**src/rtl/demux1_5_stage_if.sv**
```systemverilog
// Handshake bundle for the 1-to-5 demultiplexing stage: one upstream producer port,
// five downstream lanes, and the bad-select reporting outputs.
interface demux1_5_stage_if #(
    parameter int DW = 16,
    parameter int CW = 8
);
    logic [DW-1:0]   in_data;
    logic [2:0]      in_sel;
    logic            in_valid;
    logic            in_ready;
    logic [5*DW-1:0] out_data;
    logic [4:0]      out_valid;
    logic [4:0]      out_ready;
    logic            err_pulse;
    logic [CW-1:0]   err_cnt;

    modport master (
        output in_data, in_sel, in_valid, out_ready,
        input  in_ready, out_data, out_valid, err_pulse, err_cnt
    );

    modport slave (
        input  in_data, in_sel, in_valid, out_ready,
        output in_ready, out_data, out_valid, err_pulse, err_cnt
    );
endinterface

```
**src/rtl/demux1_5_stage.sv**
```systemverilog
// Registered 1-to-5 demux stage: five independent one-deep lane buffers with valid/ready.
// Optional DEMUX_ERR_CNT_EN compiles in the saturating bad-select counter.
module demux1_5_stage #(
    parameter int DW = 16,
    parameter int CW = 8
) (
    input  logic            clk,
    input  logic            rst_n,
    demux1_5_stage_if.slave bus
);
    logic [4:0]    valid_q;
    logic [DW-1:0] data_q [5];
    logic          err_q;
    logic [4:0]    sel_hot;
    logic          sel_ok;
    logic          ready;
    logic          accept;

    always_comb begin
        sel_hot = 5'b00000;
        case (bus.in_sel)
            3'd0:    sel_hot = 5'b00001;
            3'd1:    sel_hot = 5'b00010;
            3'd2:    sel_hot = 5'b00100;
            3'd3:    sel_hot = 5'b01000;
            3'd4:    sel_hot = 5'b10000;
            default: sel_hot = 5'b00000;
        endcase
        sel_ok = |sel_hot;
        // Bad selects are always consumed; good ones need room in the target lane.
        ready  = rst_n && (!sel_ok || |(sel_hot & (~valid_q | bus.out_ready)));
        accept = bus.in_valid && ready;
    end

    always_ff @(posedge clk) begin
        if (!rst_n) begin
            valid_q <= 5'b00000;
            err_q   <= 1'b0;
            for (int k = 0; k < 5; k++) begin
                data_q[k] <= '0;
            end
        end else begin
            err_q <= accept && !sel_ok;
            for (int k = 0; k < 5; k++) begin
                if (accept && sel_hot[k]) begin
                    valid_q[k] <= 1'b1;
                    data_q[k]  <= bus.in_data;
                end else if (valid_q[k] && bus.out_ready[k]) begin
                    valid_q[k] <= 1'b0;
                end
            end
        end
    end

`ifdef DEMUX_ERR_CNT_EN
    logic [CW-1:0] cnt_q;

    always_ff @(posedge clk) begin
        if (!rst_n) begin
            cnt_q <= '0;
        end else if (accept && !sel_ok && (cnt_q != {CW{1'b1}})) begin
            cnt_q <= cnt_q + 1'b1;
        end
    end

    assign bus.err_cnt = cnt_q;
`else
    assign bus.err_cnt = '0;
`endif

    always_comb begin
        bus.out_data = '0;
        for (int k = 0; k < 5; k++) begin
            bus.out_data[k*DW +: DW] = data_q[k];
        end
    end

    assign bus.in_ready  = ready;
    assign bus.out_valid = valid_q;
    assign bus.err_pulse = err_q;
endmodule

```
**src/flat_wrapper.sv**
```systemverilog
// flat-port wrapper written by rule: the top's interface ports become plain ports
module demux1_5_stage_flat 
#(
    parameter int DW = 16,
    parameter int CW = 8
)
  (clk, rst_n, bus_in_data, bus_in_sel, bus_in_valid, bus_out_ready, bus_in_ready, bus_out_data, bus_out_valid, bus_err_pulse, bus_err_cnt);
  demux1_5_stage_if #(.DW(DW), .CW(CW)) bus_i ();
  input  logic clk;
  input  logic rst_n;
  input wire logic [$bits(bus_i.in_data)-1:0] bus_in_data;
  input wire logic [$bits(bus_i.in_sel)-1:0] bus_in_sel;
  input wire logic [$bits(bus_i.in_valid)-1:0] bus_in_valid;
  input wire logic [$bits(bus_i.out_ready)-1:0] bus_out_ready;
  output wire logic [$bits(bus_i.in_ready)-1:0] bus_in_ready;
  output wire logic [$bits(bus_i.out_data)-1:0] bus_out_data;
  output wire logic [$bits(bus_i.out_valid)-1:0] bus_out_valid;
  output wire logic [$bits(bus_i.err_pulse)-1:0] bus_err_pulse;
  output wire logic [$bits(bus_i.err_cnt)-1:0] bus_err_cnt;
  assign bus_i.in_data = bus_in_data;
  assign bus_i.in_sel = bus_in_sel;
  assign bus_i.in_valid = bus_in_valid;
  assign bus_i.out_ready = bus_out_ready;
  assign bus_in_ready = bus_i.in_ready;
  assign bus_out_data = bus_i.out_data;
  assign bus_out_valid = bus_i.out_valid;
  assign bus_err_pulse = bus_i.err_pulse;
  assign bus_err_cnt = bus_i.err_cnt;
  demux1_5_stage #(.DW(DW), .CW(CW)) u_core (.clk(clk), .rst_n(rst_n), .bus(bus_i));
endmodule
```
**config.mk**
```make
export PLATFORM = ihp-sg13g2
export DESIGN_NAME = demux1_5_stage_flat
export DESIGN_NICKNAME = d
export VERILOG_FILES = /design/src/rtl/demux1_5_stage_if.sv /design/src/rtl/demux1_5_stage.sv /design/src/flat_wrapper.sv
export SDC_FILE = /design/constraint.sdc
export NUM_CORES = 1
export LEC_CHECK = 0
export ABC_CLOCK_PERIOD_IN_PS = 1200
export BUFFER_PORTS_ARGS = -buffer_cell sg13g2_buf_2
export CAP_MARGIN = 25
export CORE_MARGIN = 17
export CORE_UTILIZATION = 30
export CTS_CLUSTER_SIZE = 6
export DETAILED_ROUTE_END_ITERATION = 7
export HOLD_SLACK_MARGIN = 0.06
export PLACE_DENSITY = 0.52
export RECOVER_POWER = 100
export SETUP_SLACK_MARGIN = 0.4
export SYNTH_ARGS = -nofsm -noshare
export SYNTH_HDL_FRONTEND = slang
export SYNTH_SLANG_ARGS = --single-unit
```
**constraint.sdc**
```tcl
create_clock -name clk -period 1.2 [get_ports clk]
set_clock_uncertainty 0.1 [all_clocks]
set_input_delay 0.12 -clock clk [delete_from_list [all_inputs] [get_ports clk]]
set_output_delay 0.12 -clock clk [all_outputs]
set_load 0.005 [all_outputs]
```
==> results of run 1 <==
==> area by class of cell <==
class	count	share of cell area [%]
multi-input cells	260	23.0
tie cells	94	5.98
clock buffers	17	6.57
flip-flops and latches	86	37.1
repair buffers	302	26.8
clock inverters	10	0.477
inverters	2	0.0955
==> sequential cells by signal, indices dropped and copies added, names as in the netlist <==
register,cells
u_core.bus.err_pulse,1
u_core.data_q,80
u_core.bus.out_valid,5
==> stage by stage <==
| step | cells | total power, mW | hold WS [ns] |
|---|---|---|---|
| global placement | 633 | 4.37 | 0.198 |
| finish | 771 | 7.39 | -0.0228 |
| CTS | 749 | 7.44 | -0.0235 |
| detailed placement | 633 | 4.37 | 0.197 |
| global route | 771 | 7.64 | -0.0179 |
| floorplan | 480 | 4.20 | 0.119 |
==> synth_stat cells, drive strengths merged <==
cell type / count
nand2b: 5
a221oi: 1
and3: 4
and2: 50
nor2: 2
tiehi: 1
nand2: 50
dfrbpq: 86
a21o: 3
or2: 2
buf: 37
tielo: 1
nand3b: 1
nor2b: 2
inv: 2
a21oi: 10
mux2: 32
o21ai: 48
nand3: 50
dlygate4sd2: 1
==> path summary, 6_finish.rpt <==
| kind | slack [ns] | to | cells past startpoint |
|---|---|---|---|
| setup reg to reg | -0.21 | u_core.data_q[0][40] | 9 |
| hold / removal | -0.02 | u_core.bus.out_valid[3] | 3 |
| hold reg to reg | 0.22 | u_core.data_q[0][37] | 2 |
| setup / recovery | -0.25 | bus_in_ready | 8 |
==> kinds of logic after synthesis <==
logic type	count (synthesis)
other	2
flip-flops	86
multiplexers	32
AO/OA/AOI/OAI	62
AND/OR/NAND/NOR	166
buffers and inverters	40
==> power by group <==
part	internal, mW	switching, mW	total, mW
clock network	2.02	0.945	2.97
registers	3.96	0.0186	3.97
logic	0.226	0.226	0.452
==> worst reg2reg max path: cells and delay by family (launching register included) <==
family | cells | stage delay (ns)
buffers and inverters | 4 | 0.42
AND/OR/NAND/NOR | 2 | 0.15
AO/OA/AOI/OAI | 3 | 0.41
flip-flops | 1 | 0.19
==> per-layer routing <==
metal,part of all wire (%),vias to the layer above
Metal5,0,-
Metal1,-,2042
Metal4,1.5,0
Metal3,45,56
Metal2,54,1637
==> timing repair <==
| item | CTS | global route |
|---|---|---|
| gates resized for setup | 40 | 32 |
| endpoints found under the hold margin | 83 | 4 |
| setup buffers | 71 | 22 |
| endpoints found under the setup margin | 161 | 167 |
| pin swaps | 4 | 3 |
==> out/summary.txt, run 1 <==
========================================================================================
Library cell with the largest summed area after synthesis                       dfrbpq_1
Vertical die dimension                                                            189 um
Signed area change from the synthesized netlist to the final layout                57.8%
Violated checks                                                             negative hold slack, max-fanout violations, negative setup slack
Diodes inserted                                                                        0
Vias per cell                                                                       4.84
TritonCTS clock tree                                                                done
Cell at the root of the clock tree                                                 buf_8
Number of fill cells                                                                1456
H-tree depth reported by CTS                                                           4
Worst-Skew Late Latency                                                          0.30 ns
GR Overflow Total                                                                      0
Metal3 wire length                                                               8180 um
Portion of the post-synthesis area used by sequential elements                     58.3%
Mean Syn Cell Area                                                            18.6 sq um
Worst R2R Start                                                             u_core.bus.out_valid[0]
Metal4 Resource Use GR                                                            0.187%
Number of buffers on the longest clock path                                            2
I/O Buffers                                                                          113
Post-route cell area                                                        0.0114 sq mm
Leading cell types by total area after synthesis                            dfrbpq_1 58%, mux2_1 8.0%, and2_1 6.3%, nand3_1 6.3%, o21ai_1 6.0%
Worst path top cell family by delay                                         buffers and inverters
Detail Route Metal4 WL                                                            276 um
Remaining number of nets flagged by the antenna check after routing                    0
Number of buffers created by CTS                                                      17
Number of max-fanout violations in the final report                                    1
Maximum number of pins on one net before global-route repair                          17
Count of endpoints failing setup in the final report                                  81
Synth top area share                                                               58.3%
Initial standard-cell utilization of the core                                      30.9%
Portion of the clock cycle consumed by the worst path in the final layout           121%
IR drop worst, VDD                                                             0.00980 V
First-pass detailed-route iteration total                                              4
Post-synthesis compound-gate area fraction                                         8.31%
Timing startpoint of the critical path                                      u_core.bus.out_valid[0]
Worst-case setup margin in the final layout                                    -0.253 ns
GR Util All Layers                                                                 6.96%
Startpoint type of the worst setup path                                             flop
Peak clock frequency supported by timing                                       0.688 GHz
Peak fanout along the critical path                                                    3
Post-synthesis cell count                                                            388
Max Cap Violations                                                                     0
Final worst path period need                                                     1.45 ns
Standard-cell row count                                                               40
Final wirelength                                                                18300 um
Setup repair after global routing missed its margin                                 true
Total negative slack                                                           -13.13 ns
Minimum hold slack                                                            -0.0228 ns
Final hold violations                                                                  1
Remaining DRCs                                                                         0
Post-synth design cell area                                                 0.00722 sq mm
Endpoint class of the critical path                                         primary output
First-pass GRT wire length                                                      27500 um
Num ports                                                                            122
Utilization after layout                                                           48.8%
Relative slew margins                                                              92.7%
Critical Path AT                                                                 1.23 ns
Required time reported for the critical path endpoint                            0.98 ns
Placement-stage worst setup slack                                              -0.216 ns
Detailed-routing wirelength on Metal2                                            9820 um
Total Die Area                                                              0.0358 sq mm
Via count                                                                           3735
Delay contributed by the slowest stage of the critical path                      0.19 ns
Commonest non-fill, non-tap cell in the layout                                     buf_1
Area used by multi-input combinational logic                                0.00263 sq mm
Worst-path cell chain                                                       nand2b_1 > and2_1 > a221oi_1 > buf_2 > buf_8 > buf_8 > a21oi_2 > buf_2
Lkg Pwr                                                                           811 nW
Multiplexer share of the synthesized area                                          8.04%
Fraction of final layout cells sized beyond drive strength 1                       17.1%
Ys Warns                                                                               1
Placed cell areas                                                           0.00936 sq mm
Most used cells in the layout excluding fill and tap cells                  186 x buf_1, 86 x tiehi, 78 x dfrbpq_1, 67 x buf_2
Metal2 track demand over resource                                                  16.7%
Unique masters post-synth                                                             26
Largest family of logic cells by synthesized area                           simple AND/OR/NAND/NOR gates
Type of the setup path with the least slack                                      reg2out
Min-Delay Startpoint                                                        bus_in_valid
Horiz. Die Dim                                                                    189 um
Metal3 usage in global routing                                                     11.5%
Post-synthesis share of cell area spent on xor and xnor gates                         0%
Routability congestion estimate from global placement                              0.501
Simple logic cell fraction of the synthesized area                                 19.9%
Drt first-iter violations                                                            218
Cts-stage hold buffer count                                                           18
Worst min path class                                                              in2reg
Slew at the pin closest to its max-slew limit                                   0.183 ns
Synthesized flop and latch total                                                      86
Average wire per standard cell                                                   23.7 um
Power Dens Cells                                                             648 mW/mm^2
Gr busiest metal                                                                  Metal2
Reg clk slew, reported paths                                                     0.03 ns
Initial antenna violation count                                                        0
Post-detailed-placement half-perimeter wirelength                               13700 um
Crit path buffers/inverters                                                            4
Number of pins with negative max-slew slack in the final report                        0
Total area of sequential cells                                              0.00423 sq mm
Worst path slowest cell                                                         dfrbpq_2
Well-tap cell count                                                                    0
Number of global-route vias before repair                                           4033
Area inside the core boundary                                               0.0234 sq mm
Status                                                                      finished with violations
Num Clock Sinks                                                                       86
Number of nets at the end of the flow                                                790
========================================================================================
Power figures use the tool's default switching activity.
==> inputs of run 2 (changes only) <==
CORE_ASPECT_RATIO = 0.75   (was unset)
SETUP_SLACK_MARGIN = 0.05   (was 0.4)
==> out/summary.txt, run 2 (synthesis gave the netlist of run 1 again) <==
========================================================================================
Status                                                                      finished with violations
Violated checks                                                             max-fanout violations, negative setup slack
Setup repair after global routing missed its margin                                 true
Placement-stage worst setup slack                                              -0.171 ns
Num Clock Sinks                                                                       86
Vertical die dimension                                                            168 um
Well-tap cell count                                                                    0
TritonCTS clock tree                                                                done
Minimum hold slack                                                             0.0768 ns
Total area of sequential cells                                              0.00421 sq mm
Endpoint class of the critical path                                                 flop
Initial antenna violation count                                                        0
Most flops, register                                                        u_core.data_q
Number of fill cells                                                                1457
Commonest non-fill, non-tap cell in the layout                                     buf_1
Number of nets at the end of the flow                                                722
Logic depth of the worst register-to-register path                                     8
IR drop worst, VDD                                                              0.0489 V
Worst-Skew Late Latency                                                          0.29 ns
Number of global-route vias before repair                                           3891
Remaining number of nets flagged by the antenna check after routing                    0
Count of endpoints failing setup in the final report                                  83
Total negative slack                                                           -11.04 ns
Fraction of power consumed by sequential logic                                     54.1%
Portion of the clock cycle consumed by the worst path in the final layout           115%
Relative slew margins                                                              92.5%
Final hold violations                                                                  0
Switching portion of total power                                                   16.1%
Critical Path AT                                                                 1.45 ns
Num ports                                                                            122
Final wirelength                                                                17200 um
Register-to-register setup slack                                                -0.18 ns
Standard-cell row count                                                               35
Cell at the root of the clock tree                                                 buf_8
GR Overflow Total                                                                      0
Reported net switching power                                                     1.18 mW
Total Die Area                                                              0.0359 sq mm
Gate power share                                                                    5.5%
Timing endpoint of the critical path                                        u_core.data_q[0][77]
Final worst path period need                                                     1.38 ns
Total internal power                                                             6.16 mW
Max Cap Violations                                                                     0
Type of the setup path with the least slack                                      reg2reg
Maximum number of pins on one net before global-route repair                          17
Worst R2R Start                                                             u_core.bus.out_valid[0]
Number of buffers on the longest clock path                                            2
Number of buffers created by CTS                                                      17
Fraction of final layout cells sized beyond drive strength 1                       12.8%
Diodes inserted                                                                        0
Vias per cell                                                                       4.93
First-pass detailed-route iteration total                                              4
Clock network power share                                                          40.4%
Horiz. Die Dim                                                                    213 um
Most used cells in the layout excluding fill and tap cells                  153 x buf_1, 86 x tiehi, 85 x dfrbpq_1
Peak fanout along the critical path                                                    8
Area inside the core boundary                                               0.0236 sq mm
First-pass GRT wire length                                                      26400 um
Routability congestion estimate from global placement                              0.530
Max FFs per register                                                                  80
Average wire per standard cell                                                   24.5 um
Area used by multi-input combinational logic                                0.00264 sq mm
Number of pins with negative max-slew slack in the final report                        0
I/O Buffers                                                                          113
Post-detailed-placement half-perimeter wirelength                               13700 um
Drt first-iter violations                                                            158
Endpoint of the most critical register-to-register path                     u_core.data_q[0][77]
Worst-case setup margin in the final layout                                    -0.179 ns
Lkg Pwr                                                                           870 nW
Initial standard-cell utilization of the core                                      30.6%
Remaining DRCs                                                                         0
H-tree depth reported by CTS                                                           4
Peak clock frequency supported by timing                                       0.725 GHz
Reg clk slew, reported paths                                                     0.03 ns
Worst min path class                                                              in2reg
Startpoint type of the worst setup path                                             flop
Signed area change from the synthesized netlist to the final layout                47.0%
Required time reported for the critical path endpoint                            1.28 ns
Number of max-fanout violations in the final report                                    1
Slew at the pin closest to its max-slew limit                                   0.189 ns
Power Dens Cells                                                             692 mW/mm^2
GR Util All Layers                                                                 6.51%
Via count                                                                           3468
Utilization after layout                                                           44.9%
Timing startpoint of the critical path                                      u_core.bus.out_valid[0]
========================================================================================
-- run 2: repair_timing --
item / in CTS / in global routing
pin swaps: 6 / 0
setup buffers: 23 / 1
endpoints found under the hold margin: 82 / 0
setup endpoints to repair: 83 / 84
gates resized for setup: 9 / 8
hold buffers: 21 / 0
-- run 2: power by group through the flow --
stage / logic [mW] / clock network [mW] / registers [mW]
final: 0.405 / 2.96 / 3.97
after global routing: 0.453 / 3.14 / 3.98
after CTS: 0.410 / 3.03 / 3.97
after detailed placement: 0.356 / 0 / 4.01
after global placement: 0.353 / 0 / 4.01
after floorplan: 0.185 / 0 / 4.01
-- run 2: per-stage QoR --
step	instances	total power, mW	area (sq um)
finish	703	7.34	10600
CTS	703	7.41	10700
global route	703	7.57	10600
detailed placement	632	4.37	9320
floorplan	480	4.19	7960
global placement	632	4.36	9320
-- run 2: worst min path at each step --
stage	from	end	cells after the start
finish	bus_out_ready[4]	u_core.bus.out_valid[4]	5
detailed placement	u_core.data_q[0][18]	u_core.data_q[0][18]	2
floorplan	bus_in_sel[2]	u_core.bus.err_pulse	1
global route	bus_out_ready[4]	u_core.bus.out_valid[4]	5
CTS	bus_in_valid	u_core.bus.out_valid[3]	5
global placement	u_core.data_q[0][48]	u_core.data_q[0][48]	2
-- run 2: worst max-delay path, stage by stage (launching register included) --
cell and delay, ns:
dfrbpq_2 0.19, nand2b_1 0.08, and2_1 0.09, a221oi_1 0.19
buf_2 0.15, buf_2 0.10, a21oi_2 0.11, buf_8 0.13
mux2_1 0.13
-- run 2: final cells by class --
class | instances | share of cell area, %
tie cells | 94 | 6.43
multi-input cells | 260 | 24.9
inverters | 2 | 0.103
clock inverters | 10 | 0.513
flip-flops and latches | 86 | 39.7
clock buffers | 17 | 7.06
repair buffers | 234 | 21.3
-- run 2: per-layer routing --
metal	track usage, %	wire (um)	part of all wire (%)
Metal2	14.8	8770	51
Metal3	11.6	8380	49
Metal4	0	59	0.34
Metal5	0	0	0
==> inputs of run 3 (changes only) <==
==> constraint.sdc (replaced) <==
create_clock -name clk -period 1.2 [get_ports clk]
set_clock_uncertainty 0.1 [all_clocks]
set_input_delay 0.24 -clock clk [delete_from_list [all_inputs] [get_ports clk]]
set_output_delay 0.24 -clock clk [all_outputs]
set_load 0.005 [all_outputs]
==> out/summary.txt, run 3 (synthesis gave the netlist of run 1 again) <==
========================================================================================
Endpoint class of the critical path                                         primary output
Worst path top cell family by delay                                         buffers and inverters
Num ports                                                                            122
Required time reported for the critical path endpoint                            0.86 ns
Number of pins with negative max-slew slack in the final report                        0
Worst path slowest cell                                                         dfrbpq_1
Initial antenna violation count                                                        0
Initial standard-cell utilization of the core                                      30.6%
Signed area change from the synthesized netlist to the final layout                46.0%
Worst R2R Start                                                             u_core.bus.out_valid[4]
Startpoint type of the worst setup path                                             flop
Worst-case setup margin in the final layout                                    -0.249 ns
Count of endpoints failing setup in the final report                                  84
Critical Path AT                                                                 1.11 ns
Cell at the root of the clock tree                                                 buf_8
Endpoint of the most critical register-to-register path                     u_core.data_q[0][77]
Fraction of power consumed by sequential logic                                     53.9%
Max FFs per register                                                                  80
Min-Delay Startpoint                                                        bus_in_data[3]
Status                                                                      finished with violations
Lkg Pwr                                                                           875 nW
Peak fanout along the critical path                                                    2
Reported net switching power                                                     1.20 mW
I/O Buffers                                                                          113
Total Die Area                                                              0.0359 sq mm
IR drop worst, VDD                                                              0.0104 V
Most flops, register                                                        u_core.data_q
Vias per cell                                                                       4.98
Utilization after layout                                                           44.6%
Number of buffers created by CTS                                                      17
Worst hold path endpoint                                                    u_core.data_q[0][35]
Number of fill cells                                                                1456
TritonCTS clock tree                                                                done
Area inside the core boundary                                               0.0236 sq mm
Worst-path cell chain                                                       nand2b_1 > or2_1 > a221oi_1 > buf_2 > a21oi_2 > buf_2
Remaining number of nets flagged by the antenna check after routing                    0
Drt first-iter violations                                                            147
Type of the setup path with the least slack                                      reg2out
GR Util All Layers                                                                 6.68%
Worst min path class                                                              in2reg
Final wirelength                                                                17300 um
Number of max-fanout violations in the final report                                    1
Final worst path period need                                                     1.45 ns
Switching portion of total power                                                   16.3%
Most used cells in the layout excluding fill and tap cells                  152 x buf_1, 86 x dfrbpq_1, 86 x tiehi
Setup repair after global routing missed its margin                                 true
Number of nets at the end of the flow                                                714
Horiz. Die Dim                                                                    213 um
Vertical die dimension                                                            168 um
Peak clock frequency supported by timing                                       0.690 GHz
Violated checks                                                             max-fanout violations, negative setup slack
Post-detailed-placement half-perimeter wirelength                               13800 um
Fraction of final layout cells sized beyond drive strength 1                       12.4%
Number of cells on the worst hold path                                                 3
Sum of internal, switching and leakage power                                     7.37 mW
Gate power share                                                                    5.6%
Slew at the pin closest to its max-slew limit                                   0.187 ns
Average wire per standard cell                                                   24.9 um
Routability congestion estimate from global placement                              0.538
Relative slew margins                                                              92.6%
Commonest non-fill, non-tap cell in the layout                                     buf_1
Portion of the clock cycle consumed by the worst path in the final layout           121%
First-pass GRT wire length                                                      26900 um
Logic depth of the worst register-to-register path                                     9
Number of buffers on the longest clock path                                            2
H-tree depth reported by CTS                                                           4
Final hold violations                                                                  0
Max Cap Violations                                                                     0
Remaining DRCs                                                                         0
Num Clock Sinks                                                                       86
Number of global-route vias before repair                                           3765
First-pass detailed-route iteration total                                              4
Well-tap cell count                                                                    0
Crit path buffers/inverters                                                            2
Maximum number of pins on one net before global-route repair                          17
Register-to-register setup slack                                                -0.23 ns
Worst-Skew Late Latency                                                          0.29 ns
Power Dens Cells                                                             699 mW/mm^2
GR Overflow Total                                                                      0
Delay contributed by the slowest stage of the critical path                      0.18 ns
Diodes inserted                                                                        0
Reg clk slew, reported paths                                                     0.03 ns
Standard-cell row count                                                               35
Via count                                                                           3462
Clock network power share                                                          40.5%
CP dominant cell by count                                                          buf_2
Total internal power                                                             6.17 mW
========================================================================================
-- run 3: metrics by stage --
step,setup TNS (ns),worst slack (ns),cell area (sq um),instances,hold WS (ns)
floorplan,-5.99,-0.190,7960,480,0.193
global placement,-19.51,-0.302,9420,637,0.201
detailed placement,-20.86,-0.334,9420,637,0.199
CTS,-16.51,-0.273,10700,688,0.0618
global route,-21.80,-0.347,10500,695,0.0826
finish,-13.87,-0.249,10500,695,0.0781
-- run 3: worst register-to-register path, stage delays in order, from the launching register on --
cell and delay (ns):
dfrbpq_1 0.18, nand2b_1 0.08, or2_1 0.11, a221oi_1 0.16, buf_2 0.14, buf_2 0.09
buf_8 0.08, a21oi_2 0.12, buf_8 0.13, mux2_1 0.13
-- run 3: metal layers --
metal / share of wire (%) / routed length (um) / track usage, %
Metal2: 52 / 9020 / 15.6
Metal3: 47 / 8210 / 11.5
Metal4: 0.58 / 100 / 0
Metal5: 0 / 0 / 0
-- run 3: how the worst max path moves through the flow --
stage                                       start                   end  slack [ns]  cells past startpoint
after detailed placement            bus_in_sel[1]  u_core.data_q[0][78]       -0.33                      8
after global placement              bus_in_sel[1]  u_core.data_q[0][75]       -0.30                      8
after global routing      u_core.bus.out_valid[4]          bus_in_ready       -0.35                      6
after floorplan                     bus_in_sel[1]  u_core.data_q[0][70]       -0.19                      8
final                     u_core.bus.out_valid[4]          bus_in_ready       -0.25                      6
after CTS                 u_core.bus.out_valid[4]          bus_in_ready       -0.27                      6
-- run 3: power by group through the flow --
stage	clock [mW]	sequential (mW)	combinational (mW)
global placement	0	4.01	0.369
CTS	3.04	3.97	0.424
global route	3.17	3.98	0.459
finish	2.99	3.97	0.412
floorplan	0	4.01	0.185
detailed placement	0	4.01	0.372
-- run 3: timing repair --
item,CTS,global route
hold endpoints to repair,40,0
hold buffers,15,0
setup buffers,13,11
setup endpoints to repair,82,83
pin swaps,5,7
resized for setup,17,4
-- run 3: area by class of cell --
class,instances,area (sq um),share of cell area (%)
timing repair buffer,226,2200,20.9
clock inverter,10,54.4,0.516
tie,94,682,6.47
clock buffer,17,749,7.11
sequential,86,4210,40.0
multi-input combinational,260,2630,25.0
inverter,2,10.9,0.103
